File: src/rtl/seg7_pkg.sv
// Shared constants for the 7-segment scan controller.
// Segment bit order is {a,b,c,d,e,f,g} with a as bit 6.
package seg7_pkg;

  localparam logic [6:0] SEG_BLANK = 7'b0000000;

  localparam logic [6:0] SEG_HEX_0 = 7'b1111110;
  localparam logic [6:0] SEG_HEX_1 = 7'b0110000;
  localparam logic [6:0] SEG_HEX_2 = 7'b1101101;
  localparam logic [6:0] SEG_HEX_3 = 7'b1111001;
  localparam logic [6:0] SEG_HEX_4 = 7'b0110011;
  localparam logic [6:0] SEG_HEX_5 = 7'b1011011;
  localparam logic [6:0] SEG_HEX_6 = 7'b1011111;
  localparam logic [6:0] SEG_HEX_7 = 7'b1110000;
  localparam logic [6:0] SEG_HEX_8 = 7'b1111111;
  localparam logic [6:0] SEG_HEX_9 = 7'b1111011;
  localparam logic [6:0] SEG_HEX_A = 7'b1110111;
  localparam logic [6:0] SEG_HEX_B = 7'b0011111;
  localparam logic [6:0] SEG_HEX_C = 7'b1001110;
  localparam logic [6:0] SEG_HEX_D = 7'b0111101;
  localparam logic [6:0] SEG_HEX_E = 7'b1001111;
  localparam logic [6:0] SEG_HEX_F = 7'b1000111;

  typedef enum logic {
    ST_BLANK = 1'b0,
    ST_SHOW  = 1'b1
  } scan_state_e;

endpackage

File: src/rtl/seg7_scan_ctrl_if.sv
// Display data/pin bundle between the datapath side
// and the scan controller.
interface seg7_scan_ctrl_if #(
  parameter int NUM_DIGITS = 4
);

  logic [4*NUM_DIGITS-1:0] din;
  logic [NUM_DIGITS-1:0]   dp_in;
  logic                    load;
  logic                    lz_en;
  logic [6:0]              seg;
  logic                    dp;
  logic [NUM_DIGITS-1:0]   an;
  logic                    frame_done;

  modport master (
    output din, dp_in, load, lz_en,
    input  seg, dp, an, frame_done
  );

  modport slave (
    input  din, dp_in, load, lz_en,
    output seg, dp, an, frame_done
  );

endinterface

File: src/rtl/seg7_hex_decode.sv
// Combinational hex nibble to segment pattern lookup.
// Active-high segments, {a..g}.
module seg7_hex_decode
  import seg7_pkg::*;
(
  input  logic [3:0] nib,
  output logic [6:0] seg
);

  always_comb begin
    seg = SEG_BLANK;
    unique case (nib)
      4'h0: seg = SEG_HEX_0;
      4'h1: seg = SEG_HEX_1;
      4'h2: seg = SEG_HEX_2;
      4'h3: seg = SEG_HEX_3;
      4'h4: seg = SEG_HEX_4;
      4'h5: seg = SEG_HEX_5;
      4'h6: seg = SEG_HEX_6;
      4'h7: seg = SEG_HEX_7;
      4'h8: seg = SEG_HEX_8;
      4'h9: seg = SEG_HEX_9;
      4'hA: seg = SEG_HEX_A;
      4'hB: seg = SEG_HEX_B;
      4'hC: seg = SEG_HEX_C;
      4'hD: seg = SEG_HEX_D;
      4'hE: seg = SEG_HEX_E;
      4'hF: seg = SEG_HEX_F;
    endcase
  end

endmodule

File: src/rtl/seg7_scan_ctrl.sv
// Multiplexed common-anode 7-segment scanner, MSB digit first,
// with per-slot blanking and frame-aligned display updates.
module seg7_scan_ctrl
  import seg7_pkg::*;
#(
  parameter int NUM_DIGITS   = 4,
  parameter int SCAN_DIV     = 50000,
  parameter int BLANK_CYCLES = 500
) (
  input  logic            clk,
  input  logic            rst_n,
  seg7_scan_ctrl_if.slave bus
);

  localparam int CW = $clog2(SCAN_DIV);
  localparam int IW = ($clog2(NUM_DIGITS) < 1) ? 1
                    : $clog2(NUM_DIGITS);

  localparam logic [CW-1:0] CNT_LAST   = CW'(SCAN_DIV - 1);
  localparam logic [CW-1:0] BLANK_LAST = CW'(BLANK_CYCLES - 1);
  localparam logic [IW-1:0] IDX_TOP    = IW'(NUM_DIGITS - 1);

  typedef logic [NUM_DIGITS-1:0][3:0] digits_t;

  scan_state_e           state_q, state_d;
  logic [CW-1:0]         cnt_q, cnt_d;
  logic [IW-1:0]         idx_q, idx_d;
  digits_t               pend_q, pend_d;
  digits_t               shadow_q, shadow_d;
  logic [NUM_DIGITS-1:0] pend_dp_q, pend_dp_d;
  logic [NUM_DIGITS-1:0] shadow_dp_q, shadow_dp_d;
  logic [6:0]            seg_q, seg_d;
  logic                  dp_q, dp_d;
  logic [NUM_DIGITS-1:0] an_q, an_d;
  logic                  fd_q, fd_d;

  logic                  slot_end;
  logic                  frame_end;
  logic                  zero_run;
  logic [NUM_DIGITS-1:0] supp;
  logic [6:0]            hex_seg;

  assign slot_end  = (cnt_q == CNT_LAST);
  assign frame_end = slot_end && (idx_q == '0);

  always_comb begin : scan_next
    cnt_d   = slot_end ? '0 : cnt_q + 1'b1;
    idx_d   = idx_q;
    state_d = state_q;
    if (slot_end) begin
      idx_d = (idx_q == '0) ? IDX_TOP : idx_q - 1'b1;
    end
    unique case (state_q)
      ST_BLANK: if (cnt_q == BLANK_LAST) state_d = ST_SHOW;
      ST_SHOW:  if (slot_end) state_d = ST_BLANK;
    endcase
  end

  // pend_d already folds in a same-cycle load, so a load on the
  // frame boundary goes straight to the display.
  always_comb begin : data_next
    pend_d      = pend_q;
    pend_dp_d   = pend_dp_q;
    shadow_d    = shadow_q;
    shadow_dp_d = shadow_dp_q;
    if (bus.load) begin
      pend_d    = bus.din;
      pend_dp_d = bus.dp_in;
    end
    if (frame_end) begin
      shadow_d    = pend_d;
      shadow_dp_d = pend_dp_d;
    end
  end

  always_comb begin : lz_mask
    zero_run = 1'b1;
    supp     = '0;
    for (int k = NUM_DIGITS - 1; k >= 1; k--) begin
      zero_run = zero_run && (shadow_q[k] == 4'h0);
      supp[k]  = zero_run && !shadow_dp_q[k];
    end
  end

  seg7_hex_decode u_dec (
    .nib (shadow_q[idx_q]),
    .seg (hex_seg)
  );

  // Suppressed digits still pull their anode low to keep duty uniform.
  always_comb begin : out_next
    seg_d = SEG_BLANK;
    dp_d  = 1'b0;
    an_d  = '1;
    fd_d  = frame_end;
    if (state_q == ST_SHOW) begin
      an_d[idx_q] = 1'b0;
      if (!(bus.lz_en && supp[idx_q])) begin
        seg_d = hex_seg;
        dp_d  = shadow_dp_q[idx_q];
      end
    end
  end

  always_ff @(posedge clk or negedge rst_n) begin
    if (!rst_n) begin
      state_q     <= ST_BLANK;
      cnt_q       <= '0;
      idx_q       <= IDX_TOP;
      pend_q      <= '0;
      pend_dp_q   <= '0;
      shadow_q    <= '0;
      shadow_dp_q <= '0;
      seg_q       <= SEG_BLANK;
      dp_q        <= 1'b0;
      an_q        <= '1;
      fd_q        <= 1'b0;
    end else begin
      state_q     <= state_d;
      cnt_q       <= cnt_d;
      idx_q       <= idx_d;
      pend_q      <= pend_d;
      pend_dp_q   <= pend_dp_d;
      shadow_q    <= shadow_d;
      shadow_dp_q <= shadow_dp_d;
      seg_q       <= seg_d;
      dp_q        <= dp_d;
      an_q        <= an_d;
      fd_q        <= fd_d;
    end
  end

  assign bus.seg        = seg_q;
  assign bus.dp         = dp_q;
  assign bus.an         = an_q;
  assign bus.frame_done = fd_q;

endmodule

File: src/flat_wrapper.sv
// flat-port wrapper written by rule: the top's interface ports become plain ports
module seg7_scan_ctrl_flat import seg7_pkg::*;
#(
  parameter int NUM_DIGITS   = 4,
  parameter int SCAN_DIV     = 50000,
  parameter int BLANK_CYCLES = 500
)
  (clk, rst_n, bus_din, bus_dp_in, bus_load, bus_lz_en, bus_seg, bus_dp, bus_an, bus_frame_done);
  seg7_scan_ctrl_if #(.NUM_DIGITS(NUM_DIGITS)) bus_i ();
  input  logic clk;
  input  logic rst_n;
  input wire logic [$bits(bus_i.din)-1:0] bus_din;
  input wire logic [$bits(bus_i.dp_in)-1:0] bus_dp_in;
  input wire logic [$bits(bus_i.load)-1:0] bus_load;
  input wire logic [$bits(bus_i.lz_en)-1:0] bus_lz_en;
  output wire logic [$bits(bus_i.seg)-1:0] bus_seg;
  output wire logic [$bits(bus_i.dp)-1:0] bus_dp;
  output wire logic [$bits(bus_i.an)-1:0] bus_an;
  output wire logic [$bits(bus_i.frame_done)-1:0] bus_frame_done;
  assign bus_i.din = bus_din;
  assign bus_i.dp_in = bus_dp_in;
  assign bus_i.load = bus_load;
  assign bus_i.lz_en = bus_lz_en;
  assign bus_seg = bus_i.seg;
  assign bus_dp = bus_i.dp;
  assign bus_an = bus_i.an;
  assign bus_frame_done = bus_i.frame_done;
  seg7_scan_ctrl #(.NUM_DIGITS(NUM_DIGITS), .SCAN_DIV(SCAN_DIV), .BLANK_CYCLES(BLANK_CYCLES)) u_core (.clk(clk), .rst_n(rst_n), .bus(bus_i));
endmodule
File: config.mk
export PLATFORM = ihp-sg13g2
export DESIGN_NAME = seg7_scan_ctrl_flat
export DESIGN_NICKNAME = d
export VERILOG_FILES = /design/src/rtl/seg7_pkg.sv /design/src/rtl/seg7_scan_ctrl_if.sv /design/src/rtl/seg7_hex_decode.sv /design/src/rtl/seg7_scan_ctrl.sv /design/src/flat_wrapper.sv
export SDC_FILE = /design/constraint.sdc
export NUM_CORES = 1
export LEC_CHECK = 0
export BUFFER_PORTS_ARGS = -buffer_cell sg13g2_buf_2
export CORE_MARGIN = 24
export CORE_UTILIZATION = 45
export CTS_CLUSTER_SIZE = 5
export DETAILED_ROUTE_END_ITERATION = 10
export PLACE_DENSITY = 0.69
export SETUP_SLACK_MARGIN = 0.5
export SYNTH_ARGS = -nofsm -noshare
export SYNTH_HDL_FRONTEND = slang
export SYNTH_SLANG_ARGS = --single-unit
File: constraint.sdc
create_clock -name clk -period 1.4 [get_ports clk]
set_input_delay 0.07 -clock clk [delete_from_list [all_inputs] [get_ports clk]]
set_output_delay 0.07 -clock clk [all_outputs]
set_load 0.005 [all_outputs]
==> flow_summary.yaml, run 1 <==
clock_network:
  ctsHtreeMaxLevel: 4
  cts_sinks: 72
  cts_tree: "done"
  clock_path_buffers: 2
  clk_pin_slew_ns: 0.04
  clock_latency_ns: 0.33
  root_buffer: "buf_4"
  cts_buffers: 17
placement:
  place.port_buffers: 36
  post-dp-hpwl_mm: 6.47
  placed_cell_area_um2: 6220
  dp_worst_setup_slack_ns: 0.108
  place_inst: 300
  gp_congestion: 0.497
cells_and_area:
  final_area_um2: 7600
  finalNonFillerCells: 392
  final_nets: 403
  antenna_cells: 0
  area_delta_synth_final_pct: 32.8
  finish.utilization: 0.615
  drive_gt1_frac: 0.296
power_and_ir_drop:
  comb_power_share: 0.034
  clockPowerShare: 0.334
  ir_worst_vdd_mv: 6.45
  pwr-share-seq: 0.631
  netSwitchingPower_mw: 0.638
  power_density_nw_per_um2: 589
  swShare: 0.142
  p_leak_nw: 357
  total_power_mw: 4.48
  internal-power_mw: 3.84
status:
  violations: "fanout limit"
  status: "finished with violations"
logic_synthesis:
  synth-seq-cells: 72
  syn_area_per_cell_um2: 23.4
  synthCells: 245
  ys_warn_count: 1
  netlist_area_um2: 5730
  synth_cell_types: 28
  ys_seq_area_frac: 0.616
  synth_nets: 269
sta:
  setup_viol: 0
  report.final.hold_viol_count: 0
  worst_hold_slack_ns: 0.0218
  final.setup.tns_ns: 0
  fin_worst_skew_ns: 0.00574
  fin_crit_ns: 1.19
  rsz0062_at_grt: "yes"
  period_share: 0.852
  fin_ws_ns: 0.207
  max_freq_ghz: 0.838
  fanout_violations: 1
  slew_viol_final: 0
  tightest_slew_ns: 0.235
  slew_headroom: 0.906
critical_path:
  crit_type: "reg2reg"
  crit_arrival_ns: 1.40
  crit_fanout: 3
  crit_path_start_kind: "register"
  cp.required_ns: 1.61
  cp-end-kind: "register"
floorplanning:
  ios: 37
  die_h_um: 161
  die_w_um: 161
  core_area_um2: 12400
  well_tap_count: 0
  rows: 29
  design.die.area_um2: 25900
  start_util: 0.463
routing:
  route.detailed.wl_per_inst_um: 26.0
  wirelength_mm: 10.2
  drc_errors: 0
  vias: 2323
  drtIter0Drc: 94
  drt_first_pass_iters: 4
  ant_nets: 0
  avgViaCountPerCell: 5.93
run:
  cap_viol_max_count: 0
global_routing:
  grt_pass1_wl_mm: 15.9
  grtUsageTotal: 0.0546
  grt_max_degree: 17
  antenna_found_initial: 0
  grt_pass1_vias: 2473
  grt.overflow.total: 0
hold_path:
  hold_path_class: "in2reg"
## critical path, stage by stage (launching register included)
cell	delay, ns
dfrbpq_2	0.19
nor4_2	0.15
nand3_1	0.14
buf_1	0.11
buf_1	0.07
buf_2	0.09
nor3_2	0.13
buf_1	0.12
o21ai_1	0.07
## final timing paths
check / from / to / slack [ns] / depth (start not counted)
max in group asynchronous: rst_n / u_core.pend_q[9] / 0.59 / 4
setup reg to reg: u_core.cnt_q[11] / u_core.state_q / 0.21 / 8
hold / removal: bus_load / u_core.pend_q[8] / 0.02 / 2
setup / recovery: u_core.cnt_q[11] / u_core.state_q / 0.21 / 8
hold reg to reg: u_core.pend_dp_q[3] / u_core.pend_dp_q[3] / 0.32 / 1
min in group asynchronous: rst_n / u_core.pend_q[15] / 0.35 / 2
## cell usage in the layout (no fill, tap or decap)
cell            n
and2_1          1
buf_2          50
mux2_2          1
nand3_1         9
xnor2_1        14
nand2b_2        2
nor2b_2         1
dfrbpq_2       12
nand2_2         2
nand4_1         6
mux2_1         39
a21oi_1         3
buf_4           2
inv_1          23
nor4_1          3
nor2_2          7
and4_1          1
a21o_1          2
dfrbpq_1       60
a21oi_2         3
nor2b_1         2
nand2b_1        2
or2_2           1
nor3_1          4
buf_8          26
xor2_1          2
nor2_1          8
o21ai_1         8
nand2_1         5
or4_1           1
nor4_2          4
dlygate4sd3_1  22
and2_2          1
a221oi_1        7
buf_1          49
mux4_1          5
nor3_2          4
## what timing repair did
item                       CTS  global route
setup buffers               32             6
resized for setup           37            14
hold endpoints to repair    22             0
setup endpoints to repair   43            43
hold buffers                22             0
pin swaps                   20            15
## metal layers
layer   vias to the layer above  routed length (um)  global-route usage
Metal5                        -                   0                   0
Metal4                        0                 290                   0
Metal3                       49                4410              0.0860
Metal2                     1052                5500               0.138
Metal1                     1222                   -                   -
## power groups by stage
stage / sequential [mW] / combinational [mW] / clock [mW]
6_report: 2.83 / 0.154 / 1.50
3_3_place_gp: 2.86 / 0.113 / 0
2_1_floorplan: 2.85 / 0.0486 / 0
4_1_cts: 2.83 / 0.154 / 1.53
3_5_place_dp: 2.86 / 0.113 / 0
5_1_grt: 2.83 / 0.169 / 1.61
## synth_stat cells
cell      count  area share
nor3_1        7       0.011
nand3_1       9       0.014
mux2_1       39        0.12
or2_2         1      0.0019
dfrbpq_1     72        0.62
nor4_1        5      0.0095
inv_1        15       0.014
and2_1        2      0.0032
a21o_1        2      0.0044
nor2_1       15       0.019
nand4_1       6       0.011
nand2b_1      4      0.0063
nor2b_1       3      0.0048
nand2_1       7      0.0089
a221oi_1      7       0.018
a21oi_1       6      0.0095
buf_1         6      0.0076
buf_8         2      0.0082
buf_2         2      0.0032
mux4_1        5       0.033
mux2_2        1      0.0035
xor2_1        2      0.0051
o21ai_1       8       0.013
nor3_2        1      0.0029
nor4_2        2      0.0076
or4_1         1      0.0025
xnor2_1      14       0.035
and4_1        1      0.0025
## flip-flops by register name (all words and copies together) (netlist names)
register and count:
u_core.cnt_q 16, u_core.pend_q 16, u_core.shadow_q 16, u_core.bus.seg 7
u_core.bus.an 4, u_core.pend_dp_q 4, u_core.shadow_dp_q 4, u_core.idx_q 2
u_core.bus.dp 1, u_core.bus.frame_done 1, u_core.state_q 1
## cell type report
type,count,area [um2]
clock buffers,24,443
clock inverters,8,43.5
repair buffers,125,1370
fillers,599,4760
flip-flops and latches,72,3550
inverters,15,81.6
multi-input cells,148,2120
## cell families (layout without fill, tap and decap cells)
kind of cell | after synthesis | count (layout) | share of synthesized area
muxes | 45 | 45 | 0.160
xor gates and xnor gates | 16 | 16 | 0.0405
AOI/OAI and AO/OA | 23 | 23 | 0.0443
buffers and inverters | 25 | 172 | 0.0333
DFF | 72 | 72 | 0.616
and+or+nand+nor | 64 | 64 | 0.106
Note: power is estimated with default switching activity, not from simulation.
==> run 2, diff against run 1 <==
--- a/config.mk
+++ b/config.mk
@@ -5,6 +5,7 @@
 export SDC_FILE = /design/constraint.sdc
 export NUM_CORES = 1
 export LEC_CHECK = 0
+export ABC_AREA = 1
 export BUFFER_PORTS_ARGS = -buffer_cell sg13g2_buf_2
 export CORE_MARGIN = 24
 export CORE_UTILIZATION = 45
==> constraint.sdc (replaced) <==
create_clock -name clk -period 1.3 [get_ports clk]
set_input_delay 0.065 -clock clk [delete_from_list [all_inputs] [get_ports clk]]
set_output_delay 0.065 -clock clk [all_outputs]
set_load 0.005 [all_outputs]
==> flow_summary.yaml, run 2 <==
logic_synthesis:
  synth-seq-cells: 72
  syn_area_per_cell_um2: 19.6
  post-synth-top-count-cell: "dfrbpq_1"
  synth_top_cell_by_area: "dfrbpq_1"
  synth_cell_types: 26
  ys_warn_count: 1
  ys.flop_type: "dfrbpq_1"
  synthCells: 288
  synth_nets: 312
  synthTopCellsByArea: "dfrbpq_1, mux2_1, o21ai_1, inv_1, nand2_1"
  synth_top_area_share: 0.626
  synth_common_cells: "dfrbpq_1, inv_1, mux2_1, nand2_1, o21ai_1"
  netlist_area_um2: 5630
  ys_seq_area_frac: 0.626
sta:
  slew_headroom: 0.911
  max_freq_ghz: 0.813
  rsz0062_at_grt: "yes"
  report.final.hold_viol_count: 0
  fin_worst_skew_ns: 0.00870
  fanout_violations: 1
  period_share: 0.946
  setup_viol: 0
  slew_viol_final: 0
  final.setup.tns_ns: 0
  tightest_slew_ns: 0.222
  fin_crit_ns: 1.23
  fin_ws_ns: 0.0701
cells_and_area:
  antenna_cells: 0
  layout_common_cells: "buf_1, dfrbpq_1, buf_2, inv_1, mux2_1"
  fill_cells: 521
  top_regs: "u_core.cnt_q x16, u_core.pend_q x16, u_core.shadow_q x16"
  area_delta_synth_final_pct: 42.1
  final_area_um2: 8010
  final_nets: 476
  final_common_cell: "buf_1"
  finalNonFillerCells: 465
  drive_gt1_frac: 0.331
critical_path:
  cpMaxStageDelayCell: "dfrbpq_2"
  crit_chain: "inv_4, nor2_2, buf_2, a22oi_1, nand2b_2, buf_2, inv_2, o21ai_1, o21ai_1, a21oi_2"
  crit_type: "reg2reg"
  crit_buf_inv: 4
  cpPeakStageDelay_ns: 0.24
  crit_path_start_kind: "register"
  cp.required_ns: 1.51
  crit_family: "compound AO/OA/AOI/OAI gates"
  crit_arrival_ns: 1.43
  cp-end-kind: "register"
  crit_fanout: 6
power_and_ir_drop:
  total_power_mw: 4.80
  p_leak_nw: 312
  power_density_nw_per_um2: 600
  ir_worst_vdd_mv: 8.67
floorplanning:
  die_h_um: 160
  well_tap_count: 0
  start_util: 0.476
  design.die.area_um2: 25600
  die_w_um: 160
  core_area_um2: 11800
  rows: 28
  ios: 37
placement:
  dp_worst_setup_slack_ns: -0.0113
  place.port_buffers: 36
  post-dp-hpwl_mm: 6.79
  gp_congestion: 0.490
  place_inst: 352
  placed_cell_area_um2: 6320
status:
  status: "finished with violations"
  violations: "fanout limit"
routing:
  drtIter0Drc: 170
  avgViaCountPerCell: 5.64
  vias: 2622
  route.detailed.wl_per_inst_um: 23.3
  ant_nets: 0
  drt_first_pass_iters: 4
  wirelength_mm: 10.8
  drc_errors: 0
global_routing:
  grt.overflow.total: 0
  grtUsageTotal: 0.0574
  grt_max_degree: 17
  grt_pass1_vias: 2652
  antenna_found_initial: 0
  grt_pass1_wl_mm: 16.9
clock_network:
  root_buffer: "buf_4"
  clock_latency_ns: 0.33
  cts_sinks: 72
  clock_path_buffers: 2
  ctsHtreeMaxLevel: 4
  cts_buffers: 17
  cts_tree: "done"
  clk_pin_slew_ns: 0.03
run:
  cap_viol_max_count: 0
hold_path:
  hold_path_class: "in2reg"
## run 2: logic make-up after synthesis
kind of cell | synth area share
compound gates | 0.0789
xor+xnor | 0.0180
buf+inv | 0.0470
flops | 0.626
mux | 0.0934
simple gates | 0.136
## run 2: layout make-up
type                            count  area (um2)  share of cell area
Clock buffer                       24         443              0.0553
Timing Repair Buffer              151        1690               0.211
Clock inverter                      8        43.5             0.00544
Inverter                           40         265              0.0331
Multi-Input combinational cell    170        2020               0.252
Sequential cell                    72        3550               0.443
## run 2: repair_timing
action                                 4_1_cts  5_1_grt
setup buffers                               38       22
endpoints found under the hold margin       22        0
gates resized for setup                     41       28
hold buffers                                21        0
pin swaps                                   19       14
setup endpoints to repair                   43       45
## run 2: power by group
group	switching, mW	internal (mW)	total [mW]
combinational	0.0717	0.0999	0.172
clock	0.629	1.01	1.63
sequential	0.00980	2.99	3.00
## run 2: path summary, 6_finish.rpt
check,from,end,slack [ns],depth (start not counted)
worst max register to register,u_core.idx_q[0],u_core.bus.seg[5],0.07,10
worst min register to register,u_core.cnt_q[5],u_core.cnt_q[5],0.29,1
max in group asynchronous,rst_n,u_core.shadow_q[5],0.58,4
min in group asynchronous,rst_n,u_core.pend_dp_q[2],0.35,2
worst max-delay path,u_core.idx_q[0],u_core.bus.seg[5],0.07,10
worst min-delay path,bus_load,u_core.pend_q[2],0.03,2
## run 2: per-layer routing
| metal | routed length (um) | vias up | GRT usage |
|---|---|---|---|
| Metal1 | - | 1371 | - |
| Metal2 | 5840 | 1174 | 0.147 |
| Metal4 | 439 | 0 | 0 |
| Metal5 | 0 | - | 0 |
| Metal3 | 4550 | 77 | 0.0895 |
## run 2: worst register-to-register path, delay by kind of cell, from the launching register on
kind	cells	stage delay, ns
simple gates	2	0.18
buf+inv	4	0.29
flops	1	0.24
compound gates	4	0.40
## run 2: per-stage QoR
stage / hold WS (ns) / utilization
finish: 0.0306 / 0.676
global route: 0.0116 / 0.676
CTS: 0.0159 / 0.651
detailed placement: 0.255 / 0.534
global placement: 0.250 / 0.534
floorplan: 0.162 / -
==> run 3, diff against run 2 <==
--- a/config.mk
+++ b/config.mk
@@ -7,7 +7,6 @@
 export LEC_CHECK = 0
 export ABC_AREA = 1
 export BUFFER_PORTS_ARGS = -buffer_cell sg13g2_buf_2
-export CORE_MARGIN = 24
 export CORE_UTILIZATION = 45
 export CTS_CLUSTER_SIZE = 5
 export DETAILED_ROUTE_END_ITERATION = 10
==> flow_summary.yaml, run 3 (synthesis results as in run 2) <==
status:
  status: "finished with violations"
  violations: "fanout limit"
sta:
  worst_hold_slack_ns: 0.0294
  setup_viol: 0
  report.final.hold_viol_count: 0
  period_share: 0.953
  tightest_slew_ns: 0.235
  max_freq_ghz: 0.807
  slew_viol_final: 0
  fin_crit_ns: 1.24
  fin_worst_skew_ns: 0.00573
  slew_headroom: 0.906
  rsz0062_at_grt: "yes"
  fanout_violations: 1
floorplanning:
  rows: 29
  start_util: 0.461
  die_h_um: 147
  core_area_um2: 12200
  design.die.area_um2: 21600
  well_tap_count: 0
  ios: 37
  die_w_um: 147
cells_and_area:
  finish.utilization: 0.655
  layout_common_cells: "buf_1, dfrbpq_1, buf_2, inv_1, mux2_1"
  area_delta_synth_final_pct: 41.9
  antenna_cells: 0
  top_regs: "u_core.cnt_q x16, u_core.pend_q x16, u_core.shadow_q x16"
  drive_gt1_frac: 0.328
  fill_cells: 550
  final_common_cell: "buf_1"
  final_nets: 480
power_and_ir_drop:
  ir_worst_vdd_mv: 8.18
  p_leak_nw: 335
  power_density_nw_per_um2: 601
clock_network:
  cts_buffers: 17
  clock_path_buffers: 2
  clock_latency_ns: 0.34
  cts_sinks: 72
  cts_tree: "done"
  ctsHtreeMaxLevel: 4
  clk_pin_slew_ns: 0.03
  root_buffer: "buf_4"
placement:
  gp_congestion: 0.469
  post-dp-hpwl_mm: 6.48
  place.port_buffers: 36
routing:
  ant_nets: 0
  avgViaCountPerCell: 5.53
  route.detailed.wl_per_inst_um: 22.3
  drt_first_pass_iters: 4
  drtIter0Drc: 143
  vias: 2592
  drc_errors: 0
  wirelength_mm: 10.5
global_routing:
  grt_max_degree: 17
  grt_pass1_vias: 2538
  antenna_found_initial: 0
  grt.overflow.total: 0
  grt_pass1_wl_mm: 15.9
  grtUsageTotal: 0.0663
critical_path:
  cp-end-kind: "register"
  crit_arrival_ns: 1.44
  crit_type: "reg2reg"
  crit_fanout: 6
  cp.required_ns: 1.50
  crit_path_start_kind: "register"
hold_path:
  hold_path_class: "in2reg"
run:
  cap_viol_max_count: 0
==> run 3: final timing paths <==
check,from,endpoint,slack [ns],cells past startpoint
max reg2reg,u_core.idx_q[1],u_core.bus.an[1],0.06,13
min in group asynchronous,rst_n,u_core.pend_dp_q[3],0.04,2
max in group asynchronous,rst_n,u_core.pend_q[14],0.88,3
min reg2reg,u_core.cnt_q[5],u_core.cnt_q[5],0.29,1
max,u_core.idx_q[1],u_core.bus.an[1],0.06,13
min,bus_load,u_core.pend_q[8],0.03,2
==> run 3: timing repair <==
item,CTS,global route
hold buffers,21,0
gates cloned,0,0
pin swaps,22,17
setup buffers,45,23
endpoints found under the setup margin,43,45
endpoints found under the hold margin,25,0
gates resized for setup,38,33
==> run 3: critical path: stages (launching register included) <==
cell	delay, ns
dfrbpq_2	0.24
inv_4	0.04
buf_1	0.06
buf_1	0.06
buf_1	0.06
buf_1	0.06
buf_1	0.07
buf_2	0.08
buf_2	0.07
buf_1	0.07
buf_1	0.06
buf_1	0.06
buf_2	0.08
nor3_2	0.08
==> run 3: power breakdown <==
| group | internal, mW | switching (mW) |
|---|---|---|
| sequential | 2.99 | 0.00959 |
| combinational | 0.0949 | 0.0691 |
| clock | 1.01 | 0.638 |
==> run 3: per-layer routing <==
layer	GRT usage	wire length [um]
Metal2	0.172	5710
Metal5	0	0
Metal3	0.102	4440
Metal4	0	307
==> run 3: layout make-up <==
| class | count | area, um2 | share of cell area |
|---|---|---|---|
| Sequential cell | 72 | 3550 | 0.444 |
| Multi-Input combinational cell | 170 | 2020 | 0.253 |
| Timing Repair Buffer | 155 | 1670 | 0.209 |
| Clock buffer | 24 | 443 | 0.0554 |
| Inverter | 40 | 267 | 0.0334 |
| Clock inverter | 8 | 43.5 | 0.00545 |
==> run 3: per-stage QoR <==
step                      setup slack (ns)  std cells  power, mW  TNS (ns)  area, um2
after floorplan                    -0.0220        288       3.08   -0.0220       5800
after global placement              0.0273        348       3.15         0       6250
after detailed placement            0.0226        348       3.15         0       6250
after CTS                            0.103        446       4.83         0       7670
after global routing               -0.0261        469       4.95   -0.0509       7990
final                               0.0607        469       4.81         0       7990
